**src/rtl/seqdet_scheduler.sv**
```systemverilog
// Round-robin scheduler that streams each granted requester's word, MSB first,
// through an external 0110/1010 serial detector and reports a saturating hit count.
module seqdet_scheduler #(
  parameter int WIDTH = 8,
  parameter int CNT_W = 4
) (
  input  logic             clk,
  input  logic             reset,
  input  logic             req0,
  input  logic             req1,
  input  logic [WIDTH-1:0] data0,
  input  logic [WIDTH-1:0] data1,
  output logic             gnt0,
  output logic             gnt1,
  output logic             det_rst,
  output logic             det_bit,
  input  logic             det_hit,
  output logic             done,
  output logic             result_id,
  output logic [CNT_W-1:0] hit_count,
  output logic             busy
);

  localparam int IDX_W = (WIDTH > 1) ? $clog2(WIDTH) : 1;

  typedef enum logic [1:0] {IDLE, CLEAR, SHIFT, REPORT} state_t;

  state_t           state, next_state;
  logic [WIDTH-1:0] word;
  logic [IDX_W-1:0] bit_idx;
  logic [CNT_W-1:0] hits, hits_next;
  logic             cur_id;
  logic             prio1;
  logic             last_bit;

  assign last_bit  = (bit_idx == IDX_W'(WIDTH - 1));
  assign hits_next = (det_hit && (hits != '1)) ? hits + 1'b1 : hits;

  assign det_rst = reset || (state == CLEAR);
  assign det_bit = (state == SHIFT) ? word[WIDTH-1] : 1'b0;
  assign done    = (state == REPORT);
  assign busy    = (state != IDLE);

  // Grants are Mealy outputs of IDLE, suppressed while reset is asserted.
  always_comb begin
    next_state = state;
    gnt0       = 1'b0;
    gnt1       = 1'b0;
    case (state)
      IDLE: begin
        if (!reset) begin
          if (req0 && (!req1 || !prio1)) begin
            gnt0 = 1'b1;
          end else if (req1) begin
            gnt1 = 1'b1;
          end
          if (req0 || req1) begin
            next_state = CLEAR;
          end
        end
      end
      CLEAR:   next_state = SHIFT;
      SHIFT:   if (last_bit) next_state = REPORT;
      REPORT:  next_state = IDLE;
      default: next_state = IDLE;
    endcase
  end

  always_ff @(posedge clk or posedge reset) begin
    if (reset) begin
      state     <= IDLE;
      word      <= '0;
      bit_idx   <= '0;
      hits      <= '0;
      cur_id    <= 1'b0;
      prio1     <= 1'b0;
      hit_count <= '0;
      result_id <= 1'b0;
    end else begin
      state <= next_state;
      case (state)
        IDLE: begin
          if (gnt0) begin
            word   <= data0;
            cur_id <= 1'b0;
            prio1  <= 1'b1;
          end else if (gnt1) begin
            word   <= data1;
            cur_id <= 1'b1;
            prio1  <= 1'b0;
          end
        end
        CLEAR: begin
          bit_idx <= '0;
          hits    <= '0;
        end
        SHIFT: begin
          word    <= word << 1;
          bit_idx <= bit_idx + 1'b1;
          hits    <= hits_next;
          // Results load on the last shift edge so they are valid throughout REPORT.
          if (last_bit) begin
            hit_count <= hits_next;
            result_id <= cur_id;
          end
        end
        default: ;
      endcase
    end
  end

endmodule

```
**config.mk**
```make
export PLATFORM = asap7
export DESIGN_NAME = seqdet_scheduler
export DESIGN_NICKNAME = d
export VERILOG_FILES = /design/src/rtl/seqdet_scheduler.sv
export SDC_FILE = /design/constraint.sdc
export NUM_CORES = 1
export LEC_CHECK = 0
export BUFFER_PORTS_ARGS = -buffer_cell BUFx4_ASAP7_75t_R
export CAP_MARGIN = 20
export CORE_ASPECT_RATIO = 0.75
export CORE_MARGIN = 1
export CORE_UTILIZATION = 37
export CORNER = BC
export DETAILED_ROUTE_END_ITERATION = 16
export PLACE_DENSITY_LB_ADDON = 0.15
export SYNTH_ARGS = -nofsm -noshare
export SYNTH_HDL_FRONTEND = slang
export SYNTH_SLANG_ARGS = --single-unit
```
**constraint.sdc**
```tcl
# times in ps, capacitances in fF
create_clock -name clk -period 465 [get_ports clk]
set_input_delay 69.75 -clock clk [delete_from_list [all_inputs] [get_ports clk]]
set_output_delay 69.75 -clock clk [all_outputs]
set_load 3 [all_outputs]
```
==> results of run 1 <==
## metal layers
layer | GRT usage | vias up
M7 | 0 | -
M6 | 0 | 0
M5 | 0.0158 | 0
M4 | 0.0270 | 22
M3 | 0.106 | 94
M2 | 0.135 | 855
M1 | - | 610
## kinds of logic (layout without fill, tap and decap cells)
family,count (synthesis),in the layout,share of synthesized area
XOR/XNOR,2,2,0.0150
AND/OR/NAND/NOR,32,32,0.140
AO/OA/AOI/OAI,60,60,0.321
buffers and inverters,35,60,0.0958
other,1,24,0.00205
flip-flops,24,24,0.427
## metrics by stage
stage                     utilization  power (uW)  cell area (um^2)  worst slack [ps]
after floorplan                     -         362              22.3               237
after global placement          0.462         398              26.0               186
after detailed placement        0.462         401              26.0               184
after CTS                       0.469         442              26.4               139
after global routing            0.469         457              26.4               128
final                           0.469         440              26.4               137
## cells in the mapped netlist, drive strengths merged
library cell / instances
AO21: 9
AOI21: 1
TIEHI: 1
OR3: 7
NOR2: 5
NAND2: 7
AO22: 1
BUF: 10
INV: 25
XOR2: 2
OR4: 2
OA211: 1
AND3: 5
AO32: 10
AOI211: 1
OR2: 6
OA21: 12
DFFASRHQN: 24
AO221: 7
OAI21: 18
## report_power, final
group / leakage [uW] / total [uW] / switching (uW) / internal, uW
clock: 0.000283 / 42.7 / 24.2 / 18.5
sequential: 0.00271 / 184 / 57.7 / 126
combinational: 0.00881 / 214 / 102 / 112
## worst paths after layout
| path | start | endpoint | slack, ps | cells past startpoint |
|---|---|---|---|---|
| worst max-delay path | state[1] | gnt0 | 137 | 5 |
| worst min-delay path | hit_count[3] | hit_count[3] | 41 | 1 |
| worst max register to register | state[1] | hit_count[2] | 187 | 5 |
| worst min register to register | hit_count[3] | hit_count[3] | 41 | 1 |
| max in group asynchronous | reset | state[0] | 364 | 2 |
| min in group asynchronous | reset | prio1 | 76 | 2 |
## final cells by class
class	instances	area (um^2)
well taps	48	1.40
tie cells	24	1.05
inverters	25	1.17
clock buffers	4	0.394
multi-input cells	94	10.1
repair buffers	31	3.16
flip-flops and latches	24	9.10
fillers	292	29.9
## placed cells by master (no fill, tap or decap), types with 2 or more instances in the layout
| cell | count |
|---|---|
| AND3x1 | 5 |
| AO21x1 | 9 |
| AO221x1 | 7 |
| AO32x1 | 10 |
| BUFx2 | 3 |
| BUFx4 | 31 |
| DFFASRHQNx1 | 24 |
| INVx1 | 24 |
| NAND2x1 | 6 |
| NOR2x1 | 5 |
| OA21x2 | 12 |
| OAI21x1 | 18 |
| OR2x2 | 5 |
| OR3x1 | 7 |
| OR4x1 | 2 |
| TIEHIx1 | 24 |
| XOR2x2 | 2 |
## registers in the layout, indices dropped and copies added (netlist names)
register   flops
prio1          1
bit_idx        3
hit_count      4
result_id      1
hits           4
state          2
word           8
cur_id         1
==> impl_metrics.toml, run 1 <==
[run_status]
outcome = "completed"

[floorplan]
start_util = 0.378
die_h_um = 8.57
num_rows = 24
ios = 32
die_x_um = 10.8
core_region_area_um2 = 56.3
fp.dieArea_um2 = 92.3

[timing]
final.setup.tns_ps = 0
period_share = 0.706
whs_ps = 41.3
hold_violations = 0
rsz0062_at_grt = "false"
setup_viol = 0
worstMarginPinSlew_ps = 153
finalMaxSlewViolations = 0
maxSlewHeadroom = 0.523
fin_skew_ps = 4.23
layout_min_cycle_time_ps = 328
fmaxAchievable_mhz = 3050

[cts]
cts.sinks = 24
cts_root_buf = "BUFx2"
cts_inserted_buffers = 3
post-cts-setup-buffers = 0
clockBufferDepth = 2
cts_hold_buf = 0
htreeDepth = 1
clk_pin_slew_ps = 33
clock_latency_ps = 38
cts_resized = 0
cts_tree = "done"

[final_layout]
nets = 224
fin_cells = 250
antenna_cells = 0
syn2layout_area_growth_pct = 23.9
layout-drive-gt1-share = 0.287

[critical_path]
required_ps = 395
timing.critical_path.buf_inv = 2
crit_fanout = 20
cpPeakStageDelay_ps = 101
end_kind = "output pin"
cp_cell_sequence = "NAND2x2, OR2x2, OR2x6, INVx6, BUFx4"
critPathSlowestCell = "DFFASRHQNx1"
arrival_ps = 259
crit_path_start_kind = "flip-flop"
critPathKind = "flip-flop to output pin"
path_delay_family = "flip-flops"

[placement]
hpwlAfterDp_um = 324
dp_cells = 246
io_buffers = 31
place.gp.congestion = 0.532

[synth]
seq_area_frac_synth = 0.427
synth_area_um2 = 21.3
synth_area_leader_cell = "DFFASRHQNx1"
yosysTopAreaCellShare = 0.427
ys_warn_count = 1
avgSynthCellArea_um2 = 0.138
synth_area_leaders = "DFFASRHQNx1 43%, OAI21x1 9.8%, OA21x2 5.7%, AO32x1 5.5%, INVx1 4.9%"
synth.distinct_cells = 24
syn_inst = 154
ys_ff_latch = 24

[drt]
drt_iter0_drc = 57
dr_wl_m4_um = 42
routed.top_layer = "M5"
drc_errors = 0
ant_nets = 0
wl_m2_um = 154
routed-via-count = 1581
drt_pass1_iterations = 4
vias_per_cell = 6.32
dr_wl_m3_um = 204
wl_per_cell_um = 1.66
routed_wl_um = 415

[worst_hold_path]
hold_class = "flip-flop to flip-flop"

[grt]
grtUsageTotal = 0.0578
grt_first_pass_wirelength_um = 692
grt_pass1_vias = 1481
grt_overflow = 0
grt_max_degree = 27

[power]
p_leak_uw = 0.0118
p_per_area_mw_per_mm2 = 16700
ir_worst_vdd_mv = 3.50

[run]
drv_cap = 0
Power figures use the tool's default switching activity.
==> run 2, diff against run 1 <==
clock period = 275 ps   (was 465 ps; I/O delays follow)
==> run 2 against run 1 <==
Sequential share of layout area decreased by 0.45 points. Non-clock buffer count increased by 4. Via count increased by 0.51%. Critical path type unchanged. Critical endpoint is now det_rst. Largest cell class unchanged. Largest power group unchanged.
==> impl_metrics.toml, run 2 (synthesized netlist as in run 1, its figures left out) <==
[power]
p_leak_uw = 0.0121
p_per_area_mw_per_mm2 = 28100
ir_worst_vdd_mv = 6.19

[floorplan]
start_util = 0.378
fp.dieArea_um2 = 92.3
die_h_um = 8.57
num_rows = 24
die_x_um = 10.8
core_region_area_um2 = 56.3
ios = 32

[drt]
drc_errors = 0
ant_nets = 0
wl_m2_um = 151
drt_pass1_iterations = 3
routed_wl_um = 415
vias_per_cell = 6.26
routed-via-count = 1589
drt_iter0_drc = 33
dr_wl_m4_um = 40
dr_wl_m3_um = 204
wl_per_cell_um = 1.63

[final_layout]
nets = 228
regMostFlops = "word"
syn2layout_area_growth_pct = 25.5
final_area_um2 = 26.8
fin_cells = 254
fill_cells = 298
multi_input_area_um2 = 10.1
layout-drive-gt1-share = 0.301
final_common_cell = "BUFx4"
largest_register_ffs = 8
mostFrequentLayoutCells = "31 x BUFx4, 24 x INVx1, 24 x DFFASRHQNx1, 24 x TIEHIx1, 18 x OAI21x1"
regArea_um2 = 9.10
antenna_cells = 0
top_regs = "word (8), hit_count (4), hits (4)"

[worst_hold_path]
hold_class = "primary input to flip-flop"

[timing]
setup_viol = 0
maxSlewHeadroom = 0.789
rsz0062_at_grt = "false"
layout_setup_ws_ps = 37.9
fmaxAchievable_mhz = 4220
layout_min_cycle_time_ps = 237
hold_violations = 0
fin_skew_ps = 3.25
period_share = 0.862
worstMarginPinSlew_ps = 67.5
finalMaxSlewViolations = 0
final.setup.tns_ps = 0

[grt]
grt_max_degree = 26
grt_pass1_vias = 1554
grt_overflow = 0
grtUsageTotal = 0.0595
grt_first_pass_wirelength_um = 713

[critical_path]
crit_path_start_kind = "flip-flop"
required_ps = 234
end_kind = "output pin"
critPathSlowestCell = "DFFASRHQNx1"
crit_fanout = 25
cpPeakStageDelay_ps = 52
cp_cell_sequence = "BUFx3, INVx1, AO21x1, BUFx4"
arrival_ps = 196
critPathKind = "flip-flop to output pin"

[placement]
io_buffers = 31
dp_cells = 250
placed_area_um2 = 26.4
preCtsSetupSlack_ps = 76.0
hpwlAfterDp_um = 324
place.gp.congestion = 0.548

[cts]
cts_root_buf = "BUFx2"
clk_pin_slew_ps = 28
cts_inserted_buffers = 3
post-cts-setup-buffers = 0
cts.sinks = 24
htreeDepth = 1
clock_latency_ps = 36
cts_hold_buf = 0
cts_tree = "done"
clockBufferDepth = 2
cts_resized = 0

[run_status]
outcome = "completed"

[run]
drv_cap = 0
==> run 2: final cells by class <==
type                       count  area share
sequential                    24       0.340
multi-input combinational     94       0.379
clock buffer                   4      0.0147
timing repair buffer          35       0.131
tie                           24      0.0392
tap                           48      0.0523
inverter                      25      0.0436
==> run 2: final timing paths <==
kind	startpoint	to	slack (ps)	depth (start not counted)
setup reg to reg	state[0]	result_id	73	5
hold / removal	req0	prio1	32	3
setup / recovery	state[0]	det_rst	38	4
hold reg to reg	hit_count[3]	hit_count[3]	41	1
min in group asynchronous	reset	result_id	35	3
max in group asynchronous	reset	hits[3]	224	3
==> run 2: per-stage QoR <==
step	hold slack, ps	utilization	total power (uW)
global route	31.2	0.475	782
global placement	39.9	0.468	683
floorplan	38.1	-	612
CTS	30.8	0.475	758
finish	31.6	0.475	753
detailed placement	40.3	0.468	688
==> run 2: worst max-delay path: cells and delay by family (launching register included) <==
kind                   cells  cell delay [ps]
AO/OA/AOI/OAI              1               24
buffers and inverters      3               83
flip-flops                 1               52
==> run 2: power breakdown <==
group / switching [uW] / internal, uW / leakage, uW
clock network: 39.7 / 31.3 / 0.000283
logic: 213 / 194 / 0.00909
registers: 61.4 / 212 / 0.00271
==> run 2: per-layer routing <==
metal / vias up / track usage / share of wire
M1: 618 / - / -
M2: 856 / 0.131 / 0.36
M3: 93 / 0.114 / 0.49
M4: 22 / 0.0266 / 0.096
M5: 0 / 0.0194 / 0.046
M6: 0 / 0 / 0
M7: - / 0 / 0
